File: config.mk
export PLATFORM = asap7
export DESIGN_NAME = fetch_unit
export DESIGN_NICKNAME = d
export VERILOG_FILES = /design/src/rtl/fetch_unit_pkg.sv /design/src/rtl/fetch_holdbuf.sv /design/src/rtl/fetch_unit.sv
export SDC_FILE = /design/constraint.sdc
export NUM_CORES = 1
export LEC_CHECK = 0
export BUFFER_PORTS_ARGS = -buffer_cell BUFx4_ASAP7_75t_R
export CAP_MARGIN = 20
export CORE_MARGIN = 1.2
export CORE_UTILIZATION = 50
export CORNER = BC
export CTS_BUF_LIST = BUFx8_ASAP7_75t_R BUFx16f_ASAP7_75t_R
export CTS_CLUSTER_DIAMETER = 40
export CTS_CLUSTER_SIZE = 14
export DETAILED_ROUTE_END_ITERATION = 7
export GPL_TIMING_DRIVEN = 0
export PLACE_DENSITY = 0.73
export SETUP_SLACK_MARGIN = 15.0
export SLEW_MARGIN = 0
export SYNTH_ARGS = -nofsm -noshare
export SYNTH_HDL_FRONTEND = slang
export SYNTH_HIERARCHICAL = 1
export SYNTH_MINIMUM_KEEP_SIZE = 0
export SYNTH_SLANG_ARGS = --single-unit
File: constraint.sdc
# times in ps, capacitances in fF
create_clock -name clk_i -period 250 [get_ports clk_i]
set_input_delay 25 -clock clk_i [delete_from_list [all_inputs] [get_ports clk_i]]
set_output_delay 25 -clock clk_i [all_outputs]
set_load 5 [all_outputs]
File: src/rtl/fetch_unit_pkg.sv
// Shared definitions for the instruction-fetch stage.
// Latency: n/a (types, constants and a helper only).
// Backpressure: n/a.
package fetch_unit_pkg;

    localparam logic [31:0] DEFAULT_RESET_PC = 32'h8000_0000;
    localparam logic [31:0] NOP_INSTR        = 32'h0000_0013;  // addi x0,x0,0

    // Instruction-memory port sequencer states.
    typedef enum logic [1:0] {
        IDLE = 2'd0,   // nothing in flight
        REQ  = 2'd1,   // request raised, waiting for grant
        WAIT = 2'd2    // granted, waiting for rvalid
    } fetch_state_t;

    // One fetched instruction together with the address it came from.
    typedef struct packed {
        logic [31:0] pc;
        logic [31:0] instr;
    } fetch_entry_t;

    // Sequential fetch address; wraps at 32 bits.
    function automatic logic [31:0] next_pc(input logic [31:0] pc);
        return pc + 32'd4;
    endfunction

endpackage

File: src/rtl/fetch_holdbuf.sv
// One-entry {pc, instr} parking register for responses that arrive while F is stalled.
// Latency: push is visible on full_o/entry_o the cycle after it is accepted.
// Backpressure: owner must not push while full; clear beats push, push beats pop.
module fetch_holdbuf
    import fetch_unit_pkg::*;
(
    input  logic         clk_i,
    input  logic         rst_n_i,
    input  logic         push_i,
    input  logic         pop_i,
    input  logic         clear_i,
    input  fetch_entry_t entry_i,
    output logic         full_o,
    output fetch_entry_t entry_o
);

    logic         full_q, full_d;
    fetch_entry_t entry_q, entry_d;

    // Next-state: clear (redirect) discards anything parked, even a same-cycle push.
    always_comb begin
        full_d  = full_q;
        entry_d = entry_q;
        if (clear_i) begin
            full_d = 1'b0;
        end else if (push_i) begin
            full_d  = 1'b1;
            entry_d = entry_i;
        end else if (pop_i) begin
            full_d = 1'b0;
        end
    end

    // State register.
    always_ff @(posedge clk_i or negedge rst_n_i) begin
        if (!rst_n_i) begin
            full_q  <= 1'b0;
            entry_q <= '0;
        end else begin
            full_q  <= full_d;
            entry_q <= entry_d;
        end
    end

    assign full_o  = full_q;
    assign entry_o = entry_q;

endmodule

File: src/rtl/fetch_unit.sv
// Instruction fetch: owns the PC, drives a single-outstanding req/gnt/rvalid imem port, registers F.
// Latency: zero-wait memory gives one instruction every 2 cycles; F loads the edge after rvalid.
// Backpressure: F_stall/PC_stall hold F and the PC; a response landing during a stall is parked.
module fetch_unit
    import fetch_unit_pkg::*;
#(
    parameter logic [31:0] RESET_PC = DEFAULT_RESET_PC,
    parameter logic [31:0] NOP      = NOP_INSTR
) (
    input  logic        clk_i,
    input  logic        rst_n_i,
    input  logic        PC_stall_i,
    input  logic        F_stall_i,
    input  logic        F_bubble_i,
    input  logic        E_jmp_sel_i,
    input  logic [31:0] E_jmp_pc_i,
    output logic        imem_req_o,
    output logic [31:0] imem_addr_o,
    input  logic        imem_gnt_i,
    input  logic        imem_rvalid_i,
    input  logic [31:0] imem_rdata_i,
    output logic        F_valid_o,
    output logic [31:0] F_pc_o,
    output logic [31:0] F_instr_o
);

    fetch_state_t state_q, state_d;

    logic [31:0] pc_q, pc_d;          // next address to fetch
    logic [31:0] addr_q, addr_d;      // address presented while in REQ, frozen until grant
    logic [31:0] req_pc_q, req_pc_d;  // address of the request currently in WAIT
    logic        drop_q, drop_d;      // in-flight response is stale
    logic        pend_q, pend_d;      // redirect hit while REQ was ungranted: stale at grant

    logic        f_valid_q, f_valid_d;
    logic [31:0] f_pc_q, f_pc_d;
    logic [31:0] f_instr_q, f_instr_d;

    logic         redirect;
    logic         f_adv;
    logic         gnt;
    logic         rsp;
    logic         rsp_acc;
    logic         can_start;
    logic         hb_push;
    logic         hb_pop;
    logic         hb_full;
    fetch_entry_t hb_in;
    fetch_entry_t hb_out;

    // A jump select without the matching bubble is not a redirect.
    assign redirect  = E_jmp_sel_i & F_bubble_i;
    assign f_adv     = ~F_stall_i & ~F_bubble_i;
    assign gnt       = (state_q == REQ)  & imem_gnt_i;
    assign rsp       = (state_q == WAIT) & imem_rvalid_i;
    // A response is kept only if it is not stale and not killed by a same-cycle redirect.
    assign rsp_acc   = rsp & ~drop_q & ~redirect;
    assign hb_push   = rsp_acc & ~f_adv;
    assign hb_pop    = hb_full & f_adv;
    // Only start a new fetch when nothing is, or is about to be, parked.
    assign can_start = ~PC_stall_i & ~hb_full & ~hb_push & ~redirect;
    assign hb_in     = '{pc: req_pc_q, instr: imem_rdata_i};

    fetch_holdbuf u_holdbuf (
        .clk_i   (clk_i),
        .rst_n_i (rst_n_i),
        .push_i  (hb_push),
        .pop_i   (hb_pop),
        .clear_i (redirect),
        .entry_i (hb_in),
        .full_o  (hb_full),
        .entry_o (hb_out)
    );

    // FSM next state; WAIT chains straight into REQ so zero-wait memory streams at 1 per 2 cycles.
    always_comb begin
        state_d = state_q;
        unique case (state_q)
            IDLE:    if (can_start)     state_d = REQ;
            REQ:     if (imem_gnt_i)    state_d = WAIT;
            WAIT:    if (imem_rvalid_i) state_d = can_start ? REQ : IDLE;
            default:                    state_d = IDLE;
        endcase
    end

    // FSM state register.
    always_ff @(posedge clk_i or negedge rst_n_i) begin
        if (!rst_n_i) begin
            state_q <= IDLE;
        end else begin
            state_q <= state_d;
        end
    end

    // PC, request address and stale-response tracking.
    always_comb begin
        pc_d     = pc_q;
        addr_d   = addr_q;
        req_pc_d = req_pc_q;
        drop_d   = drop_q;
        pend_d   = pend_q;

        if (gnt) begin
            req_pc_d = addr_q;
            pend_d   = 1'b0;
            // After a deferred redirect pc_q already holds the target.
            if (!pend_q) pc_d = next_pc(pc_q);
        end
        // Redirect target overrides any same-cycle increment.
        if (redirect) pc_d = E_jmp_pc_i;
        // Ungranted request must still complete at its old address; mark it stale for later.
        if (redirect && (state_q == REQ) && !imem_gnt_i) pend_d = 1'b1;

        if (rsp) drop_d = 1'b0;
        if (gnt && (pend_q || redirect)) drop_d = 1'b1;
        // A response coinciding with the redirect is discarded directly, so no flag then.
        if (redirect && (state_q == WAIT) && !imem_rvalid_i) drop_d = 1'b1;

        // Freeze the presented address on entry to REQ.
        if ((state_q != REQ) && (state_d == REQ)) addr_d = pc_q;
    end

    // PC-side registers.
    always_ff @(posedge clk_i or negedge rst_n_i) begin
        if (!rst_n_i) begin
            pc_q     <= RESET_PC;
            addr_q   <= RESET_PC;
            req_pc_q <= RESET_PC;
            drop_q   <= 1'b0;
            pend_q   <= 1'b0;
        end else begin
            pc_q     <= pc_d;
            addr_q   <= addr_d;
            req_pc_q <= req_pc_d;
            drop_q   <= drop_d;
            pend_q   <= pend_d;
        end
    end

    // F-stage update: bubble, then stall, then parked entry, then live response, else NOP.
    always_comb begin
        f_valid_d = f_valid_q;
        f_pc_d    = f_pc_q;
        f_instr_d = f_instr_q;
        if (F_bubble_i) begin
            f_valid_d = 1'b0;
            f_instr_d = NOP;
        end else if (!F_stall_i) begin
            if (hb_full) begin
                f_valid_d = 1'b1;
                f_pc_d    = hb_out.pc;
                f_instr_d = hb_out.instr;
            end else if (rsp_acc) begin
                f_valid_d = 1'b1;
                f_pc_d    = req_pc_q;
                f_instr_d = imem_rdata_i;
            end else begin
                f_valid_d = 1'b0;
                f_instr_d = NOP;
            end
        end
    end

    // F-stage registers.
    always_ff @(posedge clk_i or negedge rst_n_i) begin
        if (!rst_n_i) begin
            f_valid_q <= 1'b0;
            f_pc_q    <= 32'd0;
            f_instr_q <= NOP;
        end else begin
            f_valid_q <= f_valid_d;
            f_pc_q    <= f_pc_d;
            f_instr_q <= f_instr_d;
        end
    end

    assign imem_req_o  = (state_q == REQ);
    assign imem_addr_o = addr_q;
    assign F_valid_o   = f_valid_q;
    assign F_pc_o      = f_pc_q;
    assign F_instr_o   = f_instr_q;

endmodule
==> results.toml, run 1 <==
[routing]
ant_nets = 0
vias = 12037
drcViolationCount = 0
via_per_inst = 6.81
top_layer = "M5"
wl_um = 3630
routed-wl-m4_um = 389
wl_per_cell_um = 2.05
m2_length_um = 1350
drt_iter0_drc = 437
dr.pass1.iters = 4
route.m3.wl_um = 1790

[die]
fp-row-count = 66
core_um2 = 321
start_util_pct = 51.0
die_area_um2 = 420
top_level_ports = 170
die_w_um = 20.5
die_y_um = 20.5

[final_layout]
fin_area_um2 = 209
final_util_pct = 65.2
synthToLayoutAreaGrowth_pct = 27.8
insertedDiodeCount = 0
drive_above_1_share_pct = 39.1
final_net_count = 1708

[yosys]
yosys.area_share.simple_pct = 15.4
synth_seq_area_share_pct = 53.2
ys_types = 37
synth-xor-area-share_pct = 1.76
synth_comb_area_leader = "compound AO/OA/AOI/OAI gates"
syn_area_um2 = 164
ys_warn_count = 33
synth_seq_cells = 230
syn-instance-count = 1086
synth_fa_ha_area_share_pct = 0
synth_compound_area_share_pct = 19.6
syn_avg_cell_area_um2 = 0.151

[power_and_ir_drop]
powerDensity_mw_per_mm2 = 26100
irDropWorstVdd_v = 0.00654
power.switching_mw = 1.99
p_comb_share_pct = 42.5
internal_power_mw = 3.48
totalPowerFinal_mw = 5.47
pwr-share-seq_pct = 42.5
p_sw_share_pct = 36.4
power_leakage_nw = 112
pwr-share-clk_pct = 15.0

[worst_setup_path]
startpoint_type = "flip-flop"
timing_worst_setup_path_type = "flip-flop to flip-flop"
cp_max_fo = 8
cpPeakStageDelay_ps = 43
r2r_cells = 7
path_cells = "BUFx6f > OR5x1 > OR4x1 > BUFx6f > OR5x1 > OR3x1 > OA211x2"
cp-end-kind = "flip-flop"
required_ps = 306
crit_arrival_ps = 290
cp_slowest_cell = "DFFASRHQNx1"

[clocking]
cts_root_buffer = "BUFx8"
clock_sinks = 230
cts-buffers-inserted = 20
clk_latency_ps = 61
tritoncts = "done"
htreeDepth = 1
max-clock-path-buffers = 3
clk_pin_slew_ps = 15

[place]
gp_congestion = 0.552
port_buffers = 169
place_area_um2 = 196
hpwl_um = 2610

[global_routing]
grt_first_pass_wirelength_um = 5690
grtUsageTotal_pct = 10.3
grt_pass1_vias = 10931
gr-total-overflow = 0
grt_max_degree = 94

[job]
drv_cap = 0

[timing]
drv_slew = 0
skew_ps = 4.26
rsz0062_at_grt = "yes"
fin_crit_ps = 234
hold_viol = 0
worst_pin_slew_ps = 185
clock.fmax_mhz = 4270
setup_viol = 0
min_period_over_period_pct = 93.7
slew-limit-headroom_pct = 42.3

[status]
status = "finished, final reports clean"

[hold_path]
hp-class = "input port to flip-flop"
hold_depth = 4
-- cell usage in the layout, fill, tap and decap left out, types with 21 or more instances in the layout --
| cell type | n |
|---|---|
| AND2x2 | 35 |
| AND3x1 | 86 |
| AO21x1 | 32 |
| AO21x2 | 60 |
| AO222x2 | 29 |
| AOI21x1 | 58 |
| BUFx2 | 157 |
| BUFx3 | 22 |
| BUFx4 | 168 |
| BUFx8 | 21 |
| DFFASRHQNx1 | 230 |
| INVx1 | 205 |
| NAND2x1 | 73 |
| OA211x2 | 37 |
| OA21x2 | 44 |
| TIEHIx1 | 230 |
-- power by group through the flow --
stage	clock network [mW]	registers, mW	logic (mW)
detailed placement	0	2.37	2.23
finish	0.822	2.33	2.33
CTS	0.829	2.33	2.30
global placement	0	2.38	2.20
floorplan	0	2.31	1.65
global route	0.869	2.36	2.42
-- Yosys cell counts --
| cell type | number | area share (%) |
|---|---|---|
| AND4x1 | 1 | 0.062 |
| OA21x2 | 44 | 2.7 |
| OR5x1 | 11 | 0.78 |
| AOI22x1 | 3 | 0.27 |
| BUFx3 | 1 | 0.053 |
| NAND2x1 | 73 | 3.9 |
| OR3x1 | 19 | 1.0 |
| AOI21x1 | 58 | 4.1 |
| INVx4 | 1 | 0.053 |
| NOR2x1 | 12 | 0.64 |
| BUFx12f | 6 | 0.96 |
| AO21x1 | 32 | 1.7 |
| BUFx5 | 1 | 0.071 |
| BUFx2 | 49 | 2.2 |
| OA22x2 | 1 | 0.089 |
| BUFx4f | 6 | 0.43 |
| TIEHIx1 | 2 | 0.053 |
| AO32x1 | 3 | 0.21 |
| XOR2x2 | 16 | 1.6 |
| AND5x1 | 1 | 0.071 |
| OAI22x1 | 1 | 0.089 |
| BUFx6f | 9 | 0.80 |
| NAND2x2 | 1 | 0.089 |
| AOI221x1 | 1 | 0.12 |
| OR2x2 | 17 | 0.91 |
| AO21x2 | 60 | 3.7 |
| XNOR2x2 | 2 | 0.20 |
| NAND3x1 | 2 | 0.20 |
| AO222x2 | 29 | 3.1 |
| DFFASRHQNx1 | 230 | 53 |
| AO221x1 | 3 | 0.27 |
| OR4x1 | 20 | 1.2 |
| OA211x2 | 37 | 2.6 |
| OAI21x1 | 7 | 0.50 |
| INVx1 | 206 | 5.5 |
| AND2x2 | 35 | 1.9 |
| AND3x1 | 86 | 4.6 |
-- state kept, by name, summed over array words and instances, names as in the netlist --
name / count
F_instr_o: 32
F_pc_o: 32
F_valid_o: 1
req_pc_q: 32
u_holdbuf/full_o: 1
state_q: 2
u_holdbuf/entry_o: 64
pc_q: 32
drop_q: 1
pend_q: 1
imem_addr_o: 32
-- stage by stage --
| step | setup WS, ps | setup TNS, ps | hold slack (ps) | instances |
|---|---|---|---|---|
| 3_5_place_dp | -5.25 | -173 | 38.4 | 1617 |
| 4_1_cts | 15.1 | 0 | 0.380 | 1757 |
| 3_3_place_gp | -16.2 | -173 | 38.4 | 1615 |
| 2_1_floorplan | 24.7 | 0 | -0.792 | 1314 |
| 5_1_grt | 12.2 | 0 | 0.0121 | 1768 |
| 6_report | 15.7 | 0 | 1.81 | 1768 |
-- critical path, delay by kind of cell (launching register included) --
| family | cells | cell delay, ps |
|---|---|---|
| AND/OR/NAND/NOR | 4 | 126 |
| buffers and inverters | 2 | 33 |
| AO/OA/AOI/OAI | 1 | 25 |
| flip-flops | 1 | 43 |
-- worst paths after layout --
| check | from | to | slack (ps) |
|---|---|---|---|
| worst max register to register | pc_q[2] | pc_q[25] | 16 |
| worst max-delay path | pc_q[2] | pc_q[25] | 16 |
| min in group asynchronous | rst_n_i | F_pc_o[22] | 9 |
| worst min register to register | pc_q[1] | imem_addr_o[1] | 38 |
| worst min-delay path | E_jmp_pc_i[30] | pc_q[30] | 2 |
| max in group asynchronous | rst_n_i | pc_q[31] | 73 |
-- kinds of logic after synthesis --
logic type,count (synthesis)
AO/OA/AOI/OAI,279
buffers and inverters,279
AND/OR/NAND/NOR,278
flip-flops,230
XOR/XNOR,18
other,2
-- layout make-up --
cell class                      instances  area, um^2
Fill cell                            1694         112
Sequential cell                       230        87.2
Multi-Input combinational cell        575        60.2
Timing Repair Buffer                  300        27.6
Tie cell                              230        10.1
Inverter                              207        9.11
Buffer                                 72        7.39
Tap cell                              132        3.85
Clock buffer                           21        3.67
Clock inverter                          1       0.321
-- metal layers --
| metal | vias up | global-route usage, % |
|---|---|---|
| M7 | - | 0 |
| M1 | 4452 | - |
| M2 | 6606 | 25.6 |
| M5 | 0 | 1.67 |
| M3 | 860 | 21.0 |
| M6 | 0 | 0 |
| M4 | 119 | 2.27 |
-- repair_timing --
action	in CTS	in global routing
pin swaps	0	5
endpoints found under the hold margin	171	0
gates resized for setup	2	3
endpoints found under the setup margin	37	39
hold buffers	110	0
setup buffers	8	11
No activity file was read; power rests on OpenSTA's default activity.
==> run 2: changes to the inputs <==
--- a/config.mk
+++ b/config.mk
@@ -10,7 +10,6 @@
 export CORE_MARGIN = 1.2
 export CORE_UTILIZATION = 50
 export CORNER = BC
-export CTS_BUF_LIST = BUFx8_ASAP7_75t_R BUFx16f_ASAP7_75t_R
 export CTS_CLUSTER_DIAMETER = 40
 export CTS_CLUSTER_SIZE = 14
 export DETAILED_ROUTE_END_ITERATION = 7
==> run 2 against run 1 <==
Critical path depth is the same. Core utilization grew 1.2 points. Design area grew 1.8%. Largest cell class unchanged.
==> results.toml, run 2 (same netlist as run 1, synthesis figures left out) <==
[status]
status = "finished, final reports clean"

[hold_path]
hold_path_end = "F_instr_o[24]"
hold_depth = 4
hp-class = "input port to flip-flop"
holdCritStartpoint = "imem_rdata_i[24]"

[global_routing]
grt_first_pass_wirelength_um = 5750
grt_max_degree = 94
grtUsageTotal_pct = 10.4
gr-total-overflow = 0
grt_pass1_vias = 11113

[timing]
finalSetupTns_ps = 0
rsz0062_at_grt = "yes"
setup_ws_ps = 16.1
skew_ps = 5.15
slew-limit-headroom_pct = 44.0
hold_viol = 0
drv_slew = 0
min_period_over_period_pct = 93.6
fin_crit_ps = 234
hold_ws_ps = 3.53
clock.fmax_mhz = 4270
worst_pin_slew_ps = 179
setup_viol = 0

[worst_setup_path]
timing_worst_setup_path_type = "flip-flop to flip-flop"
cp_max_fo = 8
path_cells = "BUFx6f > OR5x1 > OR4x1 > BUFx6f > OR5x1 > OR3x1 > OA211x2"
startpoint_type = "flip-flop"
r2r-start = "pc_q[2]"
crit_arrival_ps = 298
r2r_cells = 7
r2r_slack_ps = 16
cp-end-kind = "flip-flop"
cpPeakStageDelay_ps = 43
required_ps = 314
rr_endpoint = "pc_q[25]"
cp_slowest_cell = "DFFASRHQNx1"

[routing]
top_layer = "M5"
vias = 12257
via_per_inst = 6.74
wl_per_cell_um = 2.02
drt_iter0_drc = 404
routed-wl-m4_um = 394
route.m3.wl_um = 1810
m2_length_um = 1360
drcViolationCount = 0
ant_nets = 0
wl_um = 3670
dr.pass1.iters = 4

[place]
hpwl_um = 2610
place_area_um2 = 196
gp_congestion = 0.552
dp_slack_ps = -5.25
dp.cells = 1617
port_buffers = 169

[final_layout]
synthToLayoutAreaGrowth_pct = 30.1
largest_register_ffs = 64
final_cells = 1819
fin_area_um2 = 213
drive_above_1_share_pct = 41.0
final_net_count = 1759
fill_cells = 1641
mostFrequentLayoutCells = "DFFASRHQNx1 (230), TIEHIx1 (230), INVx1 (205), BUFx2 (205), BUFx4 (171)"
insertedDiodeCount = 0

[die]
start_util_pct = 51.0
core_um2 = 321
die_area_um2 = 420
die_y_um = 20.5
fp-row-count = 66
top_level_ports = 170
die_w_um = 20.5

[power_and_ir_drop]
powerDensity_mw_per_mm2 = 25700
power_leakage_nw = 114
irDropWorstVdd_v = 0.00635

[clocking]
clock_sinks = 230
clk_latency_ps = 70
cts-buffers-inserted = 20
clk_pin_slew_ps = 14
htreeDepth = 1
cts_root_buffer = "BUFx4"
tritoncts = "done"
max-clock-path-buffers = 3

[job]
drv_cap = 0
## run 2: repair_timing
action / 4_1_cts / 5_1_grt
endpoints found under the setup margin: 38 / 40
resized for setup: 2 / 3
pin swaps: 0 / 5
hold buffers: 152 / 6
hold endpoints to repair: 173 / 6
setup buffers: 7 / 14
## run 2: final cells by class
cell class	instances	area [um^2]	area share, %
clock buffer	21	3.46	1.62
tap	132	3.85	1.81
tie	230	10.1	4.72
buffer	72	7.39	3.47
inverter	207	9.11	4.27
clock inverter	1	0.321	0.150
timing repair buffer	351	31.6	14.8
sequential	230	87.2	40.9
multi-input combinational	575	60.2	28.3
## run 2: worst max-delay path: cells and delay by family (launching register included)
kind | cells | cell delay [ps]
compound gates | 1 | 25
flops | 1 | 43
simple gates | 4 | 126
buf+inv | 2 | 33
## run 2: power by group
| part | internal (mW) | switching (mW) | total [mW] |
|---|---|---|---|
| clock | 0.358 | 0.436 | 0.794 |
| sequential | 1.98 | 0.346 | 2.33 |
| combinational | 1.14 | 1.22 | 2.36 |
## run 2: per-stage QoR
step	util (%)	power [mW]
2_1_floorplan	-	3.95
3_3_place_gp	60.7	4.58
3_5_place_dp	60.9	4.60
4_1_cts	65.7	5.45
5_1_grt	66.3	5.65
6_report	66.3	5.48
## run 2: worst max-delay path by stage
stage                from               endpoint  slack, ps
3_3_place_gp      rst_n_i               pc_q[31]        -16
4_1_cts          pc_q[14]               pc_q[25]         15
5_1_grt           pc_q[2]               pc_q[25]         12
6_report          pc_q[2]               pc_q[25]         16
3_5_place_dp   F_bubble_i  u_holdbuf/entry_o[32]         -5
2_1_floorplan  state_q[1]               pc_q[16]         25
## run 2: metal layers
metal / up-vias / track usage, %
M4: 124 / 2.14
M3: 862 / 21.4
M7: - / 0
M2: 6717 / 25.8
M5: 0 / 1.72
M6: 0 / 0
M1: 4554 / -
==> run 3: changes to the inputs <==
--- a/config.mk
+++ b/config.mk
@@ -11,7 +11,6 @@
 export CORE_UTILIZATION = 50
 export CORNER = BC
 export CTS_CLUSTER_DIAMETER = 40
-export CTS_CLUSTER_SIZE = 14
 export DETAILED_ROUTE_END_ITERATION = 7
 export GPL_TIMING_DRIVEN = 0
 export PLACE_DENSITY = 0.73
@@ -19,6 +18,4 @@
 export SLEW_MARGIN = 0
 export SYNTH_ARGS = -nofsm -noshare
 export SYNTH_HDL_FRONTEND = slang
-export SYNTH_HIERARCHICAL = 1
-export SYNTH_MINIMUM_KEEP_SIZE = 0
 export SYNTH_SLANG_ARGS = --single-unit
==> run 3 against run 2 <==
Clock-buffer cell count rose by 23. Routed wire length rose by 2.2%. Synthesized cell count barely moved. Worst hold slack improved by 1.0 ps. Sequential cell count did not move. Via count rose by 2.3%. Non-clock buffer count rose by 41. Sequential share of layout area fell by 0.59 points. First-iteration DRC count fell by 13%. Total power rose by 15%. Critical endpoint is now u_holdbuf.entry_o[12]. Largest power group unchanged.
==> results.toml, run 3 <==
[status]
status = "finished, final reports clean"

[worst_setup_path]
startpoint_type = "flip-flop"
crit_arrival_ps = 298
cp-end-kind = "flip-flop"
r2r_cells = 9
rr_endpoint = "u_holdbuf.entry_o[12]"
timing_worst_setup_path_type = "flip-flop to flip-flop"
required_ps = 317
cp_max_fo = 10
endpoint = "u_holdbuf.entry_o[12]"
crit_start = "state_q[1]"
r2r_slack_ps = 19
r2r-start = "state_q[1]"

[routing]
drt_iter0_drc = 351
wl_um = 3750
vias = 12536
dr.pass1.iters = 6
drcViolationCount = 0
ant_nets = 0
via_per_inst = 6.69
wl_per_cell_um = 2.00

[power_and_ir_drop]
internal_power_mw = 4.06
p_comb_share_pct = 45.1
power_leakage_nw = 112
power.switching_mw = 2.25
pwr-share-seq_pct = 37.6
powerDensity_mw_per_mm2 = 29200
irDropWorstVdd_v = 0.00719
pwr-share-clk_pct = 17.3
p_sw_share_pct = 35.7

[job]
drv_cap = 0

[timing]
rsz0062_at_grt = "yes"
setup_ws_ps = 19.1
finalSetupTns_ps = 0
setup_viol = 0
hold_ws_ps = 4.57
fin_crit_ps = 231
slew-limit-headroom_pct = 51.3
clock.fmax_mhz = 4330
min_period_over_period_pct = 92.3
drv_slew = 0
hold_viol = 0
skew_ps = 6.08
worst_pin_slew_ps = 156

[global_routing]
use_m2_pct = 25.6
use_m4_pct = 1.85
grtUsageTotal_pct = 10.8
gr-total-overflow = 0
grt_max_degree = 81
grt_first_pass_wirelength_um = 5910
grt_pass1_vias = 11577
grt_use_m3_pct = 22.5
grt_most_used_layer = "M2"

[final_layout]
insertedDiodeCount = 0
largest_register_ffs = 64
synthToLayoutAreaGrowth_pct = 33.5
mostFrequentLayoutCells = "BUFx2 (276), DFFASRHQNx1 (230), TIEHIx1 (230)"
final_net_count = 1797
mostFrequentLayoutCell = "BUFx2"
drive_above_1_share_pct = 39.8

[yosys]
syn-instance-count = 1085
ys_types = 33
synth.most_common_cell = "DFFASRHQNx1"
synth_area_leaders = "DFFASRHQNx1 (54%), AO21x1 (6.6%), OA21x2 (4.8%)"
syn_avg_cell_area_um2 = 0.149
yosys_most_used_dff = "DFFASRHQNx1"
synth.top_cell.area_share_pct = 53.8
async_flop_share_pct = 100
synth_commonest_cells = "DFFASRHQNx1 (230), INVx1 (141), AO21x1 (122)"
synth_seq_area_share_pct = 53.8
ys_warn_count = 1
synth_seq_cells = 230
yosysTopAreaCell = "DFFASRHQNx1"
syn_area_um2 = 162

[die]
core_um2 = 319
die_w_um = 20.4
fp-row-count = 66
die_y_um = 20.4
top_level_ports = 170
start_util_pct = 50.7
die_area_um2 = 416

[place]
hpwl_um = 2660
port_buffers = 168
dp_slack_ps = 6.99
gp_congestion = 0.554

[clocking]
cts_root_buffer = "BUFx4"
max-clock-path-buffers = 3
clk_latency_ps = 75
clock_sinks = 230
tritoncts = "done"
cts-buffers-inserted = 26
htreeDepth = 1
clk_pin_slew_ps = 12

[hold_path]
hp-class = "input port to flip-flop"
## run 3: changes by cell type in the layout (fill, tap and decap cells not counted), moves of 7 or more
| cell | before | now |
|---|---|---|
| NOR2x1 | 11 | 70 |
| OR3x1 | 19 | 51 |
| AO222x2 | 29 | 0 |
| INVx1 | 205 | 141 |
| AOI21x1 | 58 | 36 |
| AND3x1 | 86 | 17 |
| OR2x2 | 17 | 10 |
| BUFx2 | 205 | 276 |
| AO21x2 | 60 | 1 |
| OA21x2 | 44 | 76 |
| AO21x1 | 32 | 122 |
| AO32x1 | 3 | 33 |
| BUFx8 | 18 | 28 |
## run 3: power groups by stage
stage | sequential [mW] | combinational [mW] | clock [mW]
2_1_floorplan | 2.37 | 1.95 | 0
3_3_place_gp | 2.41 | 2.57 | 0
3_5_place_dp | 2.41 | 2.60 | 0
4_1_cts | 2.37 | 2.82 | 1.10
5_1_grt | 2.40 | 2.96 | 1.15
6_report | 2.38 | 2.85 | 1.09
## run 3: worst min-delay path by stage
| stage | start | endpoint | slack [ps] | cells past startpoint |
|---|---|---|---|---|
| CTS | E_jmp_sel_i | pc_q[30] | 0.2 | 5 |
| global route | E_jmp_pc_i[1] | pc_q[1] | 0.3 | 5 |
| finish | E_jmp_sel_i | pc_q[30] | 5 | 5 |
| floorplan | rst_n_i | F_instr_o[0] | -0.8 | 0 |
| global placement | F_instr_o[4] | F_instr_o[4] | 39 | 1 |
| detailed placement | F_instr_o[4] | F_instr_o[4] | 40 | 1 |
## run 3: layer usage
| layer | vias up | wire (um) |
|---|---|---|
| M7 | - | 0 |
| M6 | 0 | 0 |
| M5 | 0 | 160 |
| M4 | 164 | 375 |
| M3 | 888 | 1870 |
| M2 | 6821 | 1340 |
| M1 | 4663 | - |
## run 3: cells by family after synthesis
| group | Yosys count | synth area share (%) |
|---|---|---|
| AO/OA/AOI/OAI | 321 | 20.4 |
| AND/OR/NAND/NOR | 296 | 16.5 |
| flip-flops | 230 | 53.8 |
| buffers and inverters | 222 | 7.74 |
| XOR/XNOR | 15 | 1.50 |
| other | 1 | 0.0270 |
## run 3: repair_timing
item	CTS	global route
hold buffers	200	3
setup endpoints to repair	5	43
cloned	0	0
resized for setup	1	16
endpoints found under the hold margin	197	3
setup buffers	5	4
pin swaps	0	2
## run 3: area by class of cell
| type | instances | area, um^2 |
|---|---|---|
| clock buffer | 44 | 6.31 |
| tap | 132 | 3.85 |
| fill | 1641 | 103 |
| sequential | 230 | 87.2 |
| inverter | 141 | 6.17 |
| timing repair buffer | 383 | 33.7 |
| buffer | 81 | 6.72 |
| tie | 230 | 10.1 |
| multi-input combinational | 632 | 62.3 |
## run 3: stage by stage
| stage | area [um^2] | util (%) | std cells | total power [mW] |
|---|---|---|---|---|
| CTS | 215 | 67.4 | 1866 | 6.30 |
| detailed placement | 194 | 60.7 | 1617 | 5.01 |
| global route | 216 | 67.7 | 1873 | 6.51 |
| global placement | 193 | 60.4 | 1614 | 4.98 |
| finish | 216 | 67.7 | 1873 | 6.31 |
| floorplan | 172 | - | 1314 | 4.32 |
## run 3: critical path: stages, from the launching register on
cell and delay, ps:
DFFASRHQNx1 45, BUFx3 19, INVx1 11, AND5x2 35
AND2x2 20, BUFx3 25, BUFx6f 22, NOR2x1 9
AO21x1 17, BUFx2 13
